===== src/rtl/bonus_pkg.sv =====
// Shared types and helpers for the bonus scheduler.
//   bonus_t        : the four bonus kinds, encoded as the 2-bit slot/effect type
//   sched_state_t  : spawn FSM states
//   COORD_W        : width of screen coordinates
//   lfsr_next()    : one step of the 16-bit Fibonacci LFSR (taps 16,14,13,11)
package bonus_pkg;

  localparam int COORD_W = 11;

  typedef enum logic [1:0] {B_WIDE, B_SLOW, B_LIFE, B_MULTI} bonus_t;

  typedef enum logic {S_IDLE, S_ARM} sched_state_t;

  function automatic logic [15:0] lfsr_next(input logic [15:0] v);
    return {v[14:0], v[15] ^ v[13] ^ v[12] ^ v[10]};
  endfunction

endpackage


===== src/rtl/bonus_effect_timer.sv =====
// Frame-count timer for one bonus effect type.
//   clk_i          : system clock
//   reset_i        : synchronous active-high reset
//   clear_i        : drop the effect immediately (level switch)
//   load_i         : catch of this type; (re)loads EFFECT_FRAMES
//   startOfFrame_i : frame tick, decrements a running count
//   active_o       : effect running (count nonzero)
module bonus_effect_timer #(
  parameter int EFFECT_FRAMES = 300
) (
  input  logic clk_i,
  input  logic reset_i,
  input  logic clear_i,
  input  logic load_i,
  input  logic startOfFrame_i,
  output logic active_o
);

  localparam int CW = (EFFECT_FRAMES < 1) ? 1 : $clog2(EFFECT_FRAMES + 1);

  logic [CW-1:0] cnt_q, cnt_d;

  // Load beats a same-clock decrement so a retrigger always gets the full time.
  always_comb begin
    cnt_d = cnt_q;
    if (clear_i)                            cnt_d = '0;
    else if (load_i)                        cnt_d = CW'(EFFECT_FRAMES);
    else if (startOfFrame_i && cnt_q != '0) cnt_d = cnt_q - 1'b1;
  end

  always_ff @(posedge clk_i) begin
    if (reset_i) cnt_q <= '0;
    else         cnt_q <= cnt_d;
  end

  assign active_o = (cnt_q != '0);

endmodule


===== src/rtl/bonus_scheduler.sv =====
// Shares N_SLOTS falling-bonus movers between brick-hit spawn requests and
// runs per-type effect timers when a bonus is caught.
//   clk_i, reset_i      : clock, synchronous active-high reset
//   startOfFrame_i      : 1-clk frame tick
//   lvl_i               : current level; any change clears scheduler state
//   brickHit_i/X/Y      : brick destroyed at (X,Y)
//   activeFlags_i       : per-slot mover busy flag
//   bonusCollision_i    : per-slot paddle collision
//   activate_o          : one-hot arm request to the chosen mover
//   topXStart_o/Y       : start position, stable while activate_o is set
//   slotType_o          : 2-bit type per slot
//   effectStart_o/Type  : 1-clk catch pulse and caught type
//   effectActive_o      : per-type effect running
//   dropCount_o         : saturating count of lost hits
module bonus_scheduler
  import bonus_pkg::*;
#(
  parameter int          N_SLOTS         = 3,
  parameter int          N_TYPES         = 4,
  parameter int          SPAWN_CHANCE    = 3,
  parameter int          COOLDOWN_FRAMES = 30,
  parameter int          EFFECT_FRAMES   = 300,
  parameter int          ARM_TIMEOUT     = 4,
  parameter logic [15:0] LFSR_SEED       = 16'hACE1
) (
  input  logic                 clk_i,
  input  logic                 reset_i,
  input  logic                 startOfFrame_i,
  input  logic [1:0]           lvl_i,
  input  logic                 brickHit_i,
  input  logic [COORD_W-1:0]   brickX_i,
  input  logic [COORD_W-1:0]   brickY_i,
  input  logic [N_SLOTS-1:0]   activeFlags_i,
  input  logic [N_SLOTS-1:0]   bonusCollision_i,
  output logic [N_SLOTS-1:0]   activate_o,
  output logic [COORD_W-1:0]   topXStart_o,
  output logic [COORD_W-1:0]   topYStart_o,
  output logic [2*N_SLOTS-1:0] slotType_o,
  output logic                 effectStart_o,
  output logic [1:0]           effectType_o,
  output logic [N_TYPES-1:0]   effectActive_o,
  output logic [7:0]           dropCount_o
);

  localparam int CDW = (COOLDOWN_FRAMES < 1) ? 1 : $clog2(COOLDOWN_FRAMES + 1);
  localparam int ACW = (ARM_TIMEOUT < 1) ? 1 : $clog2(ARM_TIMEOUT + 1);

  sched_state_t                    state_q, state_d;
  logic [15:0]                     lfsr_q, lfsr_d;
  logic [1:0]                      lvl_q;
  logic                            pend_vld_q, pend_vld_d;
  logic [COORD_W-1:0]              pend_x_q, pend_x_d, pend_y_q, pend_y_d;
  logic [CDW-1:0]                  cool_q, cool_d;
  logic [ACW-1:0]                  arm_cnt_q, arm_cnt_d;
  logic [COORD_W-1:0]              x_q, x_d, y_q, y_d;
  bonus_t                          type_q, type_d;
  logic [N_SLOTS-1:0]              act_q, act_d;
  logic [N_SLOTS-1:0][1:0]         slot_type_q, slot_type_d;
  logic                            eff_start_q, eff_start_d;
  logic [1:0]                      eff_type_q, eff_type_d;
  logic [7:0]                      drop_q, drop_d;

  logic                            lvl_sw, chance_ok, free_found, catch_any;
  logic [N_SLOTS-1:0]              free_oh, catch_vec;
  logic [1:0]                      catch_type, drop_add;
  logic [N_TYPES-1:0]              eff_load;
  logic [8:0]                      drop_sum;

  assign lvl_sw    = (lvl_i != lvl_q);
  assign chance_ok = ({1'b0, lfsr_q[2:0]} < 4'(SPAWN_CHANCE));
  assign catch_vec = bonusCollision_i & activeFlags_i;
  assign catch_any = |catch_vec;

  // Lowest free slot and lowest catching slot (descending loops, last write wins).
  always_comb begin
    free_oh    = '0;
    free_found = 1'b0;
    catch_type = '0;
    for (int i = N_SLOTS - 1; i >= 0; i--) begin
      if (!activeFlags_i[i]) begin
        free_oh    = '0;
        free_oh[i] = 1'b1;
        free_found = 1'b1;
      end
      if (catch_vec[i]) catch_type = slot_type_q[i];
    end
  end

  always_comb begin
    state_d     = state_q;
    lfsr_d      = lfsr_next(lfsr_q);
    pend_vld_d  = pend_vld_q;
    pend_x_d    = pend_x_q;
    pend_y_d    = pend_y_q;
    cool_d      = cool_q;
    arm_cnt_d   = arm_cnt_q;
    x_d         = x_q;
    y_d         = y_q;
    type_d      = type_q;
    act_d       = act_q;
    slot_type_d = slot_type_q;
    eff_start_d = 1'b0;
    eff_type_d  = eff_type_q;
    eff_load    = '0;
    drop_add    = '0;

    if (lvl_sw) begin
      // Level switch overrides everything; same-clock hits and catches vanish.
      state_d    = S_IDLE;
      act_d      = '0;
      pend_vld_d = 1'b0;
      cool_d     = '0;
    end else begin
      if (startOfFrame_i && cool_q != '0) cool_d = cool_q - 1'b1;

      if (catch_any) begin
        eff_start_d          = 1'b1;
        eff_type_d           = catch_type;
        eff_load[catch_type] = 1'b1;
      end

      case (state_q)
        S_IDLE: begin
          // A waiting pending entry is served first; it stays parked until the
          // cooldown has expired.
          if ((pend_vld_q || brickHit_i) && cool_q == '0) begin
            if (pend_vld_q) begin
              pend_vld_d = brickHit_i;
              pend_x_d   = brickX_i;
              pend_y_d   = brickY_i;
            end
            if (chance_ok) begin
              if (free_found) begin
                x_d       = pend_vld_q ? pend_x_q : brickX_i;
                y_d       = pend_vld_q ? pend_y_q : brickY_i;
                type_d    = bonus_t'(2'(int'(lfsr_q[5:4]) % N_TYPES));
                act_d     = free_oh;
                arm_cnt_d = '0;
                state_d   = S_ARM;
              end else begin
                drop_add = drop_add + 2'd1;
              end
            end
          end
        end
        S_ARM: begin
          arm_cnt_d = arm_cnt_q + 1'b1;
          if (|(activeFlags_i & act_q)) begin
            for (int i = 0; i < N_SLOTS; i++)
              if (act_q[i]) slot_type_d[i] = type_q;
            cool_d  = CDW'(COOLDOWN_FRAMES);
            act_d   = '0;
            state_d = S_IDLE;
          end else if (arm_cnt_q == ACW'(ARM_TIMEOUT - 1)) begin
            act_d    = '0;
            state_d  = S_IDLE;
            drop_add = drop_add + 2'd1;
          end
          if (brickHit_i) begin
            if (!pend_vld_q) begin
              pend_vld_d = 1'b1;
              pend_x_d   = brickX_i;
              pend_y_d   = brickY_i;
            end else begin
              drop_add = drop_add + 2'd1;
            end
          end
        end
        default: state_d = S_IDLE;
      endcase
    end

    drop_sum = {1'b0, drop_q} + {7'd0, drop_add};
    drop_d   = drop_sum[8] ? 8'hFF : drop_sum[7:0];
  end

  always_ff @(posedge clk_i) begin
    if (reset_i) begin
      state_q     <= S_IDLE;
      lfsr_q      <= LFSR_SEED;
      lvl_q       <= '0;
      pend_vld_q  <= 1'b0;
      pend_x_q    <= '0;
      pend_y_q    <= '0;
      cool_q      <= '0;
      arm_cnt_q   <= '0;
      x_q         <= '0;
      y_q         <= '0;
      type_q      <= B_WIDE;
      act_q       <= '0;
      slot_type_q <= '0;
      eff_start_q <= 1'b0;
      eff_type_q  <= '0;
      drop_q      <= '0;
    end else begin
      state_q     <= state_d;
      lfsr_q      <= lfsr_d;
      lvl_q       <= lvl_i;
      pend_vld_q  <= pend_vld_d;
      pend_x_q    <= pend_x_d;
      pend_y_q    <= pend_y_d;
      cool_q      <= cool_d;
      arm_cnt_q   <= arm_cnt_d;
      x_q         <= x_d;
      y_q         <= y_d;
      type_q      <= type_d;
      act_q       <= act_d;
      slot_type_q <= slot_type_d;
      eff_start_q <= eff_start_d;
      eff_type_q  <= eff_type_d;
      drop_q      <= drop_d;
    end
  end

  for (genvar t = 0; t < N_TYPES; t++) begin : g_eff
    bonus_effect_timer #(.EFFECT_FRAMES(EFFECT_FRAMES)) u_timer (
      .clk_i          (clk_i),
      .reset_i        (reset_i),
      .clear_i        (lvl_sw),
      .load_i         (eff_load[t]),
      .startOfFrame_i (startOfFrame_i),
      .active_o       (effectActive_o[t])
    );
  end

  assign activate_o    = act_q;
  assign topXStart_o   = x_q;
  assign topYStart_o   = y_q;
  assign slotType_o    = slot_type_q;
  assign effectStart_o = eff_start_q;
  assign effectType_o  = eff_type_q;
  assign dropCount_o   = drop_q;

endmodule

===== config.mk =====
export PLATFORM = ihp-sg13g2
export DESIGN_NAME = bonus_scheduler
export DESIGN_NICKNAME = d
export VERILOG_FILES = /design/src/rtl/bonus_pkg.sv /design/src/rtl/bonus_effect_timer.sv /design/src/rtl/bonus_scheduler.sv
export SDC_FILE = /design/constraint.sdc
export NUM_CORES = 1
export LEC_CHECK = 0
export BUFFER_PORTS_ARGS = -buffer_cell sg13g2_buf_2
export CAP_MARGIN = 10
export CORE_MARGIN = 24
export CORE_UTILIZATION = 34
export DETAILED_ROUTE_END_ITERATION = 8
export SKIP_LAST_GASP = 1
export SYNTH_ARGS = -nofsm -noshare
export SYNTH_HDL_FRONTEND = slang
export SYNTH_SLANG_ARGS = --single-unit

===== constraint.sdc =====
create_clock -name clk_i -period 2.29 [get_ports clk_i]
set_clock_uncertainty 0.15 [all_clocks]
set_input_delay 0.229 -clock clk_i [delete_from_list [all_inputs] [get_ports clk_i]]
set_output_delay 0.229 -clock clk_i [all_outputs]
set_load 0.03 [all_outputs]

Word level (Yosys, flattened, before mapping)
Cells that the tools add are included.
Widths: inputs -> output; s select.

word-level totals
  memories kept = 0
  RAM bits = 0
  logic and storage cells = 153
  bits in latches = 0
  output and inout port bits = 46
  memory bits (read-only) = 0
  flip-flop bits (word level) = 130

operators by class
  bitwise logic cells = 7
  div/mod/pow operators = 0
  $mul = 0
  multiplexer cells = 67
  add/subtract/negate cells = 8
  reductions and logical operators = 34
  eq/ne operators = 8
  shift-type cells = 0
  magnitude comparators = 3

operators by type and width
  operator             count
  $mux 11              8
  $mux 9               8
  $pmux 11 s2          2
  $reduce_bool 9->1    4
  $sub 9x1->9 const B  4
  $mux 3               11
  $reduce_and 4->1     6
  $mux 1               18
  $reduce_or 3->1      6
  $mux 2               8
  $mux 5               3
  $pmux 3 s2           2
  $ne 2x2->1 const B   5
  $add 8x2->9          1
  $mux 4               2
  $mux 8               1
  $reduce_bool 2->1    4
  $logic_and 1x1->1    7
  $and 3x3->3          2
  $logic_not 5->1      1
  $reduce_and 5->1     1
  $reduce_bool 5->1    1
  $sub 5x1->5 const B  1
  $pmux 1 s2           2
  other kinds (15)     19

Depth between registers and ports, before layout
Gate-level depths: netlist of run 1.

  depth after elaboration = 12
  gate-level depth with buffers = 9
  depth with buffers taken out = 6

By module
A second synthesis of run 1 with hierarchy kept.

second synthesis, totals
  cells, all modules = 741
  area, all modules = 12054.6 um^2

modules (own cells, without submodules)
  module              area an instance (um^2)  cells an instance  instances  sequential area each (um^2)
  bonus_scheduler     8411.3                   517                1          4604.9
  bonus_effect_timer  910.8                    56                 4          440.9

Worst setup path after synthesis of run 1
OpenSTA, ideal clock, no wires.

  path type = input port to flip-flop
  from = input activeFlags_i[1]
  to = register drop_q[5], in the netlist dropCount_o[5]
  required time = 2.002 ns
  path slack = 0.804 ns
  cell stages on the path = 8
  data arrival time = 1.198 ns
  buffers on the path = 2
  path through = buf_8 -> a22oi_1 -> nand2_2 -> nor4_2 -> and3_1 -> buf_8 -> o21ai_1 -> a221oi_1

on the way
  cells in the longest elaborated chain, start to end = 12
  elaborated cells on any way between the ends = 17

ends and longest elaborated chain
  item                  RTL line                RTL
  from (decl)           bonus_scheduler.sv:33   input logic [N_SLOTS-1:0] activeFlags_i,
  $and 3x3->3           bonus_scheduler.sv:148  if (|(activeFlags_i & act_q)) begin
  $reduce_or 3->1       bonus_scheduler.sv:148
  $mux 1                bonus_scheduler.sv:148
  $mux 2                bonus_scheduler.sv:122  case (state_q)
  $mux 2                bonus_scheduler.sv:107  if (lvl_sw) begin
  $add 2x1->2           bonus_scheduler.sv:165  drop_add = drop_add + 2'd1;
  $mux 2                bonus_scheduler.sv:160  if (!pend_vld_q) begin
  $mux 2                bonus_scheduler.sv:159  if (brickHit_i) begin
  $pmux 2 s2 *          bonus_scheduler.sv:122
  $mux 2 *              bonus_scheduler.sv:107
  $add 8x2->9 *         bonus_scheduler.sv:173  drop_sum = {1'b0, drop_q} + {7'd0, drop_add};
  $mux 8 *              bonus_scheduler.sv:174  drop_d = drop_sum[8] ? 8'hFF : drop_sum[7:0];
  to (signal assigned)  bonus_scheduler.sv:211  drop_q <= drop_d;
  to (decl)             bonus_scheduler.sv:61   logic [7:0] drop_q, drop_d;

Every way passes the cells marked *; elsewhere a longest branch is shown, timed or not. The select of a mux whose other input is x is not followed.
A chain may end at the register's enable or synchronous reset.

Final worst setup path of run 1
  from = input activeFlags_i[0]
  to = register drop_q[6], in the netlist dropCount_o[6]

Same word-level chain as after synthesis.

==> run summary, run 1 <==
Status - finished with violations
Failing checks - fanout limit
Clock-pin slew on the worst setup and hold paths - 0.02 ns
Post-synth top area cell - dfrbpq_1
CTS Buf Count - 49
DR pass1 iterations - 4
Synth warnings - 1
Tap cells - 0
Die W - 232.4 um
Sw Share - 15.85%
#FFs+latches synth - 130
Grt ovf - 0
Initial drt markers - 260
Critical path's slowest cell - dlygate4sd3_1
Gr usage total - 5.354%
Setup Crit Path Kind - in -> reg
Sequential fraction of design power - 49.8%
Via Count - 5157
Buf/Inv on CP - 2
Worst relative slew slack - 86.01%
Power per cell area - 419.6 nW/um2
Period utilization - 77.60%
Seq/Total Area, Yosys - 55.07%
Core area - 33440 um2
Most frequent cells in the layout - dfrbpq_1 (130), tiehi (130), nand2_1 (87)
Number of global-route vias before repair - 5435
Psw - 1.001 mW
Routed length on Metal3 - 9.550 mm
P&R area growth vs syn - 30.15%
N_diodes - 0
Cells after Synth - 682
Internal - 5.314 mW
Clock power share - 45.8%
Cell area after synthesis - 11560 um2
I/O pins - 80
Clock Sink Count - 130
Die area - 54020 um2
Routed wl Metal4 - 182 um
Crit-path max cell delay - 0.36 ns
Main synth FF type - dfrbpq_1
Largest cells by area after synthesis - dfrbpq_1 (55%), a21oi_1 (6.2%), nand2_1 (5.5%)
Final setup fails - 0
Max-fanout violation count - 1
Pins Over Slew Limit - 0
DRT Wirelength - 21.12 mm
Initial core utilization - 34.58%
WL Metal2 - 11.38 mm
Layout cell share with drive strength beyond 1 - 14.33%
Startpoint types - input port
Vert. Die Dim - 232.4 um
Post-route DRC - 0
Logic pwr share - 4.4%
Post-route minimum period - 1.777 ns
Final Net Count - 997
Post-DRT Antenna Nets - 0
Crit-path leading delay family - simple AND/OR/NAND/NOR gates
Crit path required time - 2.36 ns
I/O Buffers - 79
Htree depth - 5
HP Class - in -> reg
RSZ-0062 raised after global routing - false
First-pass GRT wire length - 33.88 mm
Worst-skew pair later-pin latency - 0.36 ns
GP Congestion - 0.5221
Worst-path cell chain - dlygate4sd3_1 -> buf_2 -> a22oi_1 -> nand2_2 -> nor4_2 -> and3_1 -> o21ai_1 -> a221oi_1
WHS - 0.03604 ns
CTS root buf - buf_8
Via-to-Cell Ratio - 5.355
Post-synth cell types - 34
Worst Path Arrival - 1.85 ns
Fin Setup TNS - 0 ns
Critical Path Fanout Max - 8
Fmax - 562.7 MHz
WL/cell - 21.93 um
Post-CTS Setup Inserts - 0
Type of destination of the critical path - register
Pleak - 1244 nW
Largest net degree at the start of global routing - 17
DP Wirelength - 15.96 mm
VDD IR max - 10.21 mV
Max cap viols - 0
Initial antenna violation count - 0
Final Hold Fails - 0
Max Root-Sink Buffers - 3
Yosys top cell area share - 55.07%
Slew @ Worst Pin - 0.3508 ns
Mean Syn Cell Area - 16.96 um2
TritonCTS clock tree - done
Num rows - 48
-- power by group through the flow --
stage / logic, mW / clock network (mW) / registers (mW)
5_1_grt: 0.312 / 3.07 / 3.15
2_1_floorplan: 0.153 / 0 / 3.19
3_3_place_gp: 0.248 / 0 / 3.17
4_1_cts: 0.279 / 2.94 / 3.15
3_5_place_dp: 0.249 / 0 / 3.17
6_report: 0.279 / 2.89 / 3.15
-- layer usage --
metal	GRT usage, %	share of wire (%)
Metal4	0	0.86
Metal3	8.953	45
Metal5	0	0
Metal2	12.85	54
-- cell families (layout without fill, tap and decap cells) --
kind of cell | after synthesis | count (layout) | share of synthesized area, %
AO/OA/AOI/OAI | 119 | 119 | 9.898
XOR/XNOR | 26 | 26 | 3.263
buffers and inverters | 60 | 212 | 4.252
flip-flops | 130 | 130 | 55.07
multiplexers | 26 | 26 | 4.079
other | 1 | 130 | 0.06276
AND/OR/NAND/NOR | 320 | 320 | 23.38
-- tightest hold or removal path, delay by kind of cell --
family	cells	cell delay [ns]
buffers and inverters	1	0.11
AND/OR/NAND/NOR	1	0.11
AO/OA/AOI/OAI	1	0.06
-- Yosys cell counts (all sizes together) (12+ instances only) --
cell type	n
and2	12
dfrbpq	130
nand2b	18
a21oi	80
nor2b	23
xnor2	15
o21ai	23
buf	43
inv	17
nand2	89
nand3	17
nor3	38
nor2	84
mux2	26
-- metrics by stage --
step / instance area (um2) / setup slack (ns) / power, mW / util, % / instances
detailed placement: 13100 / 0.5474 / 3.419 / 39.16 / 885
finish: 15050 / 0.5129 / 6.316 / 45.01 / 963
CTS: 15050 / 0.5381 / 6.368 / 45.01 / 963
global route: 15050 / 0.4202 / 6.527 / 45.01 / 963
floorplan: 12500 / 0.8042 / 3.341 / - / 811
global placement: 13100 / 0.5855 / 3.418 / 39.16 / 885
-- what timing repair did --
item                                   in CTS  in global routing
resized for setup                           0                  0
setup endpoints to repair                   0                  0
hold buffers                               27                  0
endpoints found under the hold margin      31                  0
-- worst paths after layout --
kind / slack [ns] / endpoint / cells past startpoint / start
worst min-delay path: 0.04 / activate_o[1] / 3 / activeFlags_i[1]
worst max register to register: 0.62 / topXStart_o[3] / 8 / cool_q[0]
worst min register to register: 0.11 / lfsr_q[9] / 1 / lfsr_q[8]
worst max-delay path: 0.51 / dropCount_o[6] / 8 / activeFlags_i[0]
-- sequential cells by signal, indices dropped and copies added, names as in the netlist, 5 cells and up --
register             flops
g_eff.u_timer.cnt_q     36
topYStart_o             11
slotType_o               6
pend_y_q                11
lfsr_q                  16
topXStart_o             11
cool_q                   5
pend_x_q                11
dropCount_o              8
-- area by class of cell --
class / instances / area (um2)
inverters: 17 / 92.53
repair buffers: 144 / 1435
tie cells: 130 / 943.5
clock inverters: 2 / 10.89
multi-input cells: 491 / 4697
flip-flops and latches: 130 / 6369
fillers: 1956 / 18390
clock buffers: 49 / 1504
Power figures use the tool's default switching activity.
==> run 2, diff against run 1 <==
==> constraint.sdc (replaced) <==
create_clock -name clk_i -period 1.6 [get_ports clk_i]
set_clock_uncertainty 0.15 [all_clocks]
set_input_delay 0.16 -clock clk_i [delete_from_list [all_inputs] [get_ports clk_i]]
set_output_delay 0.16 -clock clk_i [all_outputs]
set_load 0.03 [all_outputs]
==> run summary, run 2 (synthesized netlist as in run 1, its figures left out) <==
Status - finished with violations
Failing checks - fanout limit
Buf/Inv on CP - 1 (-1)
Largest register FFs - 36 (unchanged)
Critical path's slowest cell - nor4_2
CTS root buf - buf_8
Metal2 usage - 13.07% (+0.22 points)
Most frequent cells in the layout - tiehi (130), dfrbpq_1 (129), nand2_1 (87)
Period utilization - 93.64%
Worst-skew pair later-pin latency - 0.37 ns (about the same)
Post-route minimum period - 1.498 ns
First-pass GRT wire length - 33.76 mm (-0.36%)
Fmax - 667.5 MHz
I/O pins - 80 (unchanged)
Fin util - 45.94% (+0.93 points)
DR pass1 iterations - 4 (unchanged)
Post-DRT Antenna Nets - 0 (unchanged)
Crit-path leading delay family - simple AND/OR/NAND/NOR gates
Slew @ Worst Pin - 0.2586 ns (-0.09216 ns)
Crit path required time - 1.29 ns (-1.07 ns)
Critical Path Fanout Max - 3 (-5)
N_diodes - 0 (unchanged)
Worst-path cell chain - nor4_2 -> nand3_1 -> or2_1 -> buf_2
RSZ-0062 raised after global routing - false
Final Net Count - 1022 (+2.5%)
Psw - 1.444 mW (+44%)
Vert. Die Dim - 232.4 um (unchanged)
Post-route DRC - 0 (unchanged)
Pleak - 1220 nW (-1.9%)
Non-filler cells, final - 988 (+2.6%)
Number of global-route vias before repair - 5417 (-0.33%)
Tap cells - 0 (unchanged)
Max-fanout violation count - 1 (unchanged)
CTS Buf Count - 49 (unchanged)
Htree depth - 5 (unchanged)
Most common cell after layout, fill and taps aside - tiehi
WL/cell - 21.64 um (-1.3%)
Gr usage total - 5.320% (-0.034 points)
Max cap viols - 0 (unchanged)
Clock-pin slew on the worst setup and hold paths - 0.02 ns (about the same)
Final Hold Fails - 0 (unchanged)
Largest registers - g_eff.u_timer.cnt_q: 36 flops, lfsr_q: 16 flops
DP Wirelength - 16.11 mm (+0.94%)
Sequential fraction of design power - 49.7% (about the same)
Setup Crit Path Kind - reg -> out
Grt Metal3 use - 8.657% (-0.30 points)
Via-to-Cell Ratio - 5.258 (-1.8%)
Die area - 54020 um2 (unchanged)
Initial drt markers - 229 (-12%)
VDD IR max - 11.83 mV (+16%)
Metal4 Use GR - 0% (unchanged)
Largest net degree at the start of global routing - 17 (unchanged)
Sw Share - 15.93% (+0.078 points)
Die W - 232.4 um (unchanged)
Num rows - 48 (unchanged)
Clock power share - 45.7% (about the same)
Startpoint types - register
Placed cell count - 904 (+2.1%)
Largest reg by FF count - g_eff.u_timer.cnt_q
Grt ovf - 0 (unchanged)
Pins Over Slew Limit - 0 (unchanged)
Type of destination of the critical path - output pin
P&R area growth vs syn - 32.84%
Crit-path max cell delay - 0.22 ns (-0.14 ns)
Max Root-Sink Buffers - 3 (unchanged)
Logic pwr share - 4.6% (+0.2 points)
Core area - 33440 um2 (unchanged)
Clock Sink Count - 130 (unchanged)
HP Class - in -> reg
I/O Buffers - 79 (unchanged)
GP Congestion - 0.5278 (+1.1%)
Power per cell area - 590.1 nW/um2 (+41%)
Worst Path Arrival - 1.19 ns (-0.66 ns)
Layout cell share with drive strength beyond 1 - 15.59% (+1.3 points)
Global routing's busiest layer - Metal2
Internal - 7.621 mW (+43%)
DRT Wirelength - 21.38 mm (+1.2%)
TritonCTS clock tree - done
Initial core utilization - 34.58% (unchanged)
Via Count - 5195 (+0.74%)
Worst relative slew slack - 89.69% (+3.7 points)
FILL cells - 1982 (+1.3%)
Initial antenna violation count - 0 (unchanged)
Final setup fails - 0 (unchanged)
## run 2: layer usage
layer	routed length, um	part of all wire (%)	up-vias
Metal1	-	-	2887
Metal2	11700	55	2279
Metal3	9576	45	29
Metal4	100	0.47	0
Metal5	0	0	-
## run 2: through the flow
stage / setup slack (ns) / total power, mW / hold WS (ns) / TNS, ns / area [um2]
floorplan: 0.1178 / 4.781 / 0.09636 / 0 / 12500
global placement: 0.09267 / 4.904 / 0.09896 / 0 / 13300
detailed placement: -0.007475 / 4.909 / 0.1008 / -0.009472 / 13300
CTS: 0.02686 / 9.127 / 0.03871 / 0 / 15300
global route: 0.002440 / 9.356 / 0.06515 / 0 / 15360
finish: 0.1018 / 9.066 / 0.05184 / 0 / 15360
## run 2: cell type report
class	instances	area, um2	share of cell area, %
Clock buffer	49	1504	9.791
Clock inverter	2	10.89	0.07086
Inverter	17	92.53	0.6023
Sequential cell	130	6370	41.47
Tie cell	130	943.5	6.142
Timing Repair Buffer	169	1709	11.13
Multi-Input combinational cell	491	4732	30.80
## run 2: path summary, 6_finish.rpt
| kind | startpoint | to | slack [ns] | cells past startpoint |
|---|---|---|---|---|
| setup / recovery | g_eff[2].u_timer.cnt_q[3] | effectActive_o[2] | 0.10 | 4 |
| hold / removal | bonusCollision_i[2] | effectStart_o | 0.05 | 4 |
| setup reg to reg | cool_q[0] | topXStart_o[2] | 0.11 | 8 |
| hold reg to reg | lfsr_q[11] | lfsr_q[12] | 0.11 | 1 |
## run 2: timing repair
action / 4_1_cts / 5_1_grt
gates cloned: 0 / 0
hold endpoints to repair: 54 / 0
pin swaps: 0 / 7
gates resized for setup: 1 / 7
hold buffers: 30 / 0
setup buffers: 0 / 3
setup endpoints to repair: 3 / 36
## run 2: power by group through the flow
| stage | Sequential (mW) | Combinational [mW] | Clock (mW) |
|---|---|---|---|
| floorplan | 4.56 | 0.218 | 0 |
| global placement | 4.54 | 0.364 | 0 |
| detailed placement | 4.54 | 0.369 | 0 |
| CTS | 4.51 | 0.417 | 4.20 |
| global route | 4.51 | 0.465 | 4.38 |
| finish | 4.51 | 0.419 | 4.14 |
## run 2: worst reg2reg max path, stage delays in order, from the launching register on
cell and delay (ns):
dfrbpq_1 0.20, nor4_2 0.18, and2_1 0.16, and2_1 0.16, nand3_1 0.11, buf_2 0.15, buf_1 0.13, nor2_1 0.10
nor3_1 0.05
==> run 3, diff against run 2 <==
==> constraint.sdc (replaced) <==
create_clock -name clk_i -period 1.6 [get_ports clk_i]
set_clock_uncertainty 0.15 [all_clocks]
set_input_delay 0.24 -clock clk_i [delete_from_list [all_inputs] [get_ports clk_i]]
set_output_delay 0.24 -clock clk_i [all_outputs]
set_load 0.03 [all_outputs]
==> run summary, run 3 (synthesized netlist as in run 1, its figures left out) <==
N_diodes - 0 (unchanged)
Tap cells - 0 (unchanged)
Final Hold Fails - 0 (unchanged)
Fin area - 15410 um2 (+0.33%)
Type of destination of the critical path - register
Post-route minimum period - 1.552 ns (+0.05343 ns)
P&R area growth vs syn - 33.28%
WL Metal2 - 12.05 mm (+3.0%)
Layout cell share with drive strength beyond 1 - 16.35% (+0.76 points)
Worst-path cell chain - dlygate4sd3_1 -> buf_2 -> a22oi_1 -> nand2_2 -> nor4_2 -> and3_2 -> o21ai_1 -> a221oi_1
Power per cell area - 588.2 nW/um2 (-0.34%)
Crit-path max cell delay - 0.36 ns (+0.14 ns)
Crit path required time - 1.68 ns (+0.39 ns)
Worst r2r path cells - 8 (unchanged)
Routed wl Metal4 - 281 um (+180%)
Die W - 232.4 um (unchanged)
Final Net Count - 1025 (+0.29%)
Critical path's slowest cell - dlygate4sd3_1
Clock-pin slew on the worst setup and hold paths - 0.03 ns (about the same)
Largest reg by FF count - g_eff.u_timer.cnt_q
Largest registers - g_eff.u_timer.cnt_q: 36 flops, lfsr_q: 16 flops
DR pass1 iterations - 5 (+1)
Period utilization - 96.98% (+3.3 points)
Gr usage total - 5.533% (+0.21 points)
Vert. Die Dim - 232.4 um (unchanged)
Worst-skew pair later-pin latency - 0.37 ns (about the same)
Grt ovf - 0 (unchanged)
Initial drt markers - 187 (-18%)
Fmax - 644.5 MHz (-3.4%)
Max-fanout violation count - 1 (unchanged)
Via Count - 5221 (+0.50%)
Slew @ Worst Pin - 0.2599 ns (+0.001230 ns)
Post-route DRC - 0 (unchanged)
Critical Path Fanout Max - 8 (+5)
Most common cell after layout, fill and taps aside - tiehi
RSZ-0062 raised after global routing - true
Most frequent cells in the layout - tiehi (130), dfrbpq_1 (128), nand2_1 (87)
Worst Path Arrival - 1.63 ns (+0.44 ns)
Largest net degree at the start of global routing - 17 (unchanged)
Via-to-Cell Ratio - 5.268 (+0.20%)
Number of global-route vias before repair - 5484 (+1.2%)
Placed Instance Area - 13340 um2 (+0.29%)
Largest register FFs - 36 (unchanged)
Final worst slack - 0.04839 ns (-0.05343 ns)
Htree depth - 5 (unchanged)
CTS Buf Count - 49 (unchanged)
Core area - 33440 um2 (unchanged)
WHS - 0.05240 ns (+0.0005641 ns)
Worst relative slew slack - 89.64% (about the same)
WL/cell - 22.20 um (+2.6%)
Initial antenna violation count - 0 (unchanged)
CTS root buf - buf_8
Placed cell count - 906 (+0.22%)
Hold Path Stages - 3 (-1)
TritonCTS clock tree - done
Failing checks - fanout limit
Final setup fails - 0 (unchanged)
Num rows - 48 (unchanged)
I/O pins - 80 (unchanged)
Pins Over Slew Limit - 0 (unchanged)
I/O Buffers - 79 (unchanged)
DRT Wirelength - 22.00 mm (+2.9%)
FILL cells - 1981 (-0.050%)
Fin util - 46.09% (+0.15 points)
HP Class - in -> reg
Crit path depth - 8 (+4)
Die area - 54020 um2 (unchanged)
Buf/Inv on CP - 2 (+1)
Routed length on Metal3 - 9.656 mm (+0.84%)
Setup Crit Path Kind - in -> reg
Placement Setup Slack - 0.01054 ns (+0.01801 ns)
Crit-path leading delay family - simple AND/OR/NAND/NOR gates
Max cap viols - 0 (unchanged)
GP Congestion - 0.5274 (about the same)
Non-filler cells, final - 991 (+0.30%)
Post-DRT Antenna Nets - 0 (unchanged)
VDD IR max - 10.30 mV (-13%)
Startpoint types - input port
Max Root-Sink Buffers - 3 (unchanged)
Initial core utilization - 34.58% (unchanged)
DP Wirelength - 16.55 mm (+2.7%)
Pleak - 1220 nW (about the same)
Clock Sink Count - 130 (unchanged)
Status - finished with violations
First-pass GRT wire length - 34.91 mm (+3.4%)
[run 3: cell types whose count changed in the layout (fill, tap and decap cells not counted), moves of 2 or more]
cell	before	now
and2_1	12	10
and2_2	0	2
buf_1	50	53
buf_4	1	3
dlygate4sd3_1	30	27
nor3_1	37	35
nor3_2	1	3
[run 3: through the flow]
step / total power [mW] / TNS, ns
3_5_place_dp: 4.908 / 0
5_1_grt: 9.358 / -0.08044
4_1_cts: 9.132 / -0.01872
3_3_place_gp: 4.904 / 0
2_1_floorplan: 4.781 / 0
6_report: 9.065 / 0
[run 3: what timing repair did]
item | CTS | global route
setup buffers | 1 | 6
gates resized for setup | 3 | 12
hold endpoints to repair | 28 | 0
hold buffers | 27 | 0
setup endpoints to repair | 4 | 26
pin swaps | 2 | 8
[run 3: per-layer routing]
layer / vias to the layer above / GRT usage [%] / part of all wire [%]
Metal1: 2894 / - / -
Metal4: 2 / 0 / 1.3
Metal5: - / 0 / 0.036
Metal3: 38 / 9.141 / 44
Metal2: 2287 / 13.42 / 55
[run 3: worst paths after layout]
| kind | startpoint | to | slack (ns) |
|---|---|---|---|
| hold reg to reg | lfsr_q[8] | lfsr_q[9] | 0.11 |
| setup reg to reg | cool_q[1] | topYStart_o[3] | 0.14 |
| hold / removal | activeFlags_i[2] | activate_o[2] | 0.05 |
| setup / recovery | activeFlags_i[0] | dropCount_o[5] | 0.05 |
[run 3: worst min-delay path, stage by stage]
cell     delay (ns)
buf_2          0.10
or4_1          0.13
a21oi_1        0.06
[run 3: where the power goes]
part | total [mW] | internal, mW | switching, mW
sequential | 4.51 | 4.48 | 0.0243
clock | 4.14 | 2.96 | 1.18
combinational | 0.418 | 0.176 | 0.242
[run 3: final cells by class]
| class | count | area [um2] | area share [%] |
|---|---|---|---|
| flip-flops and latches | 130 | 6372 | 41.34 |
| repair buffers | 172 | 1735 | 11.25 |
| multi-input cells | 491 | 4756 | 30.85 |
| inverters | 17 | 92.53 | 0.6004 |
| clock buffers | 49 | 1504 | 9.759 |
| tie cells | 130 | 943.5 | 6.121 |
| clock inverters | 2 | 10.89 | 0.07063 |
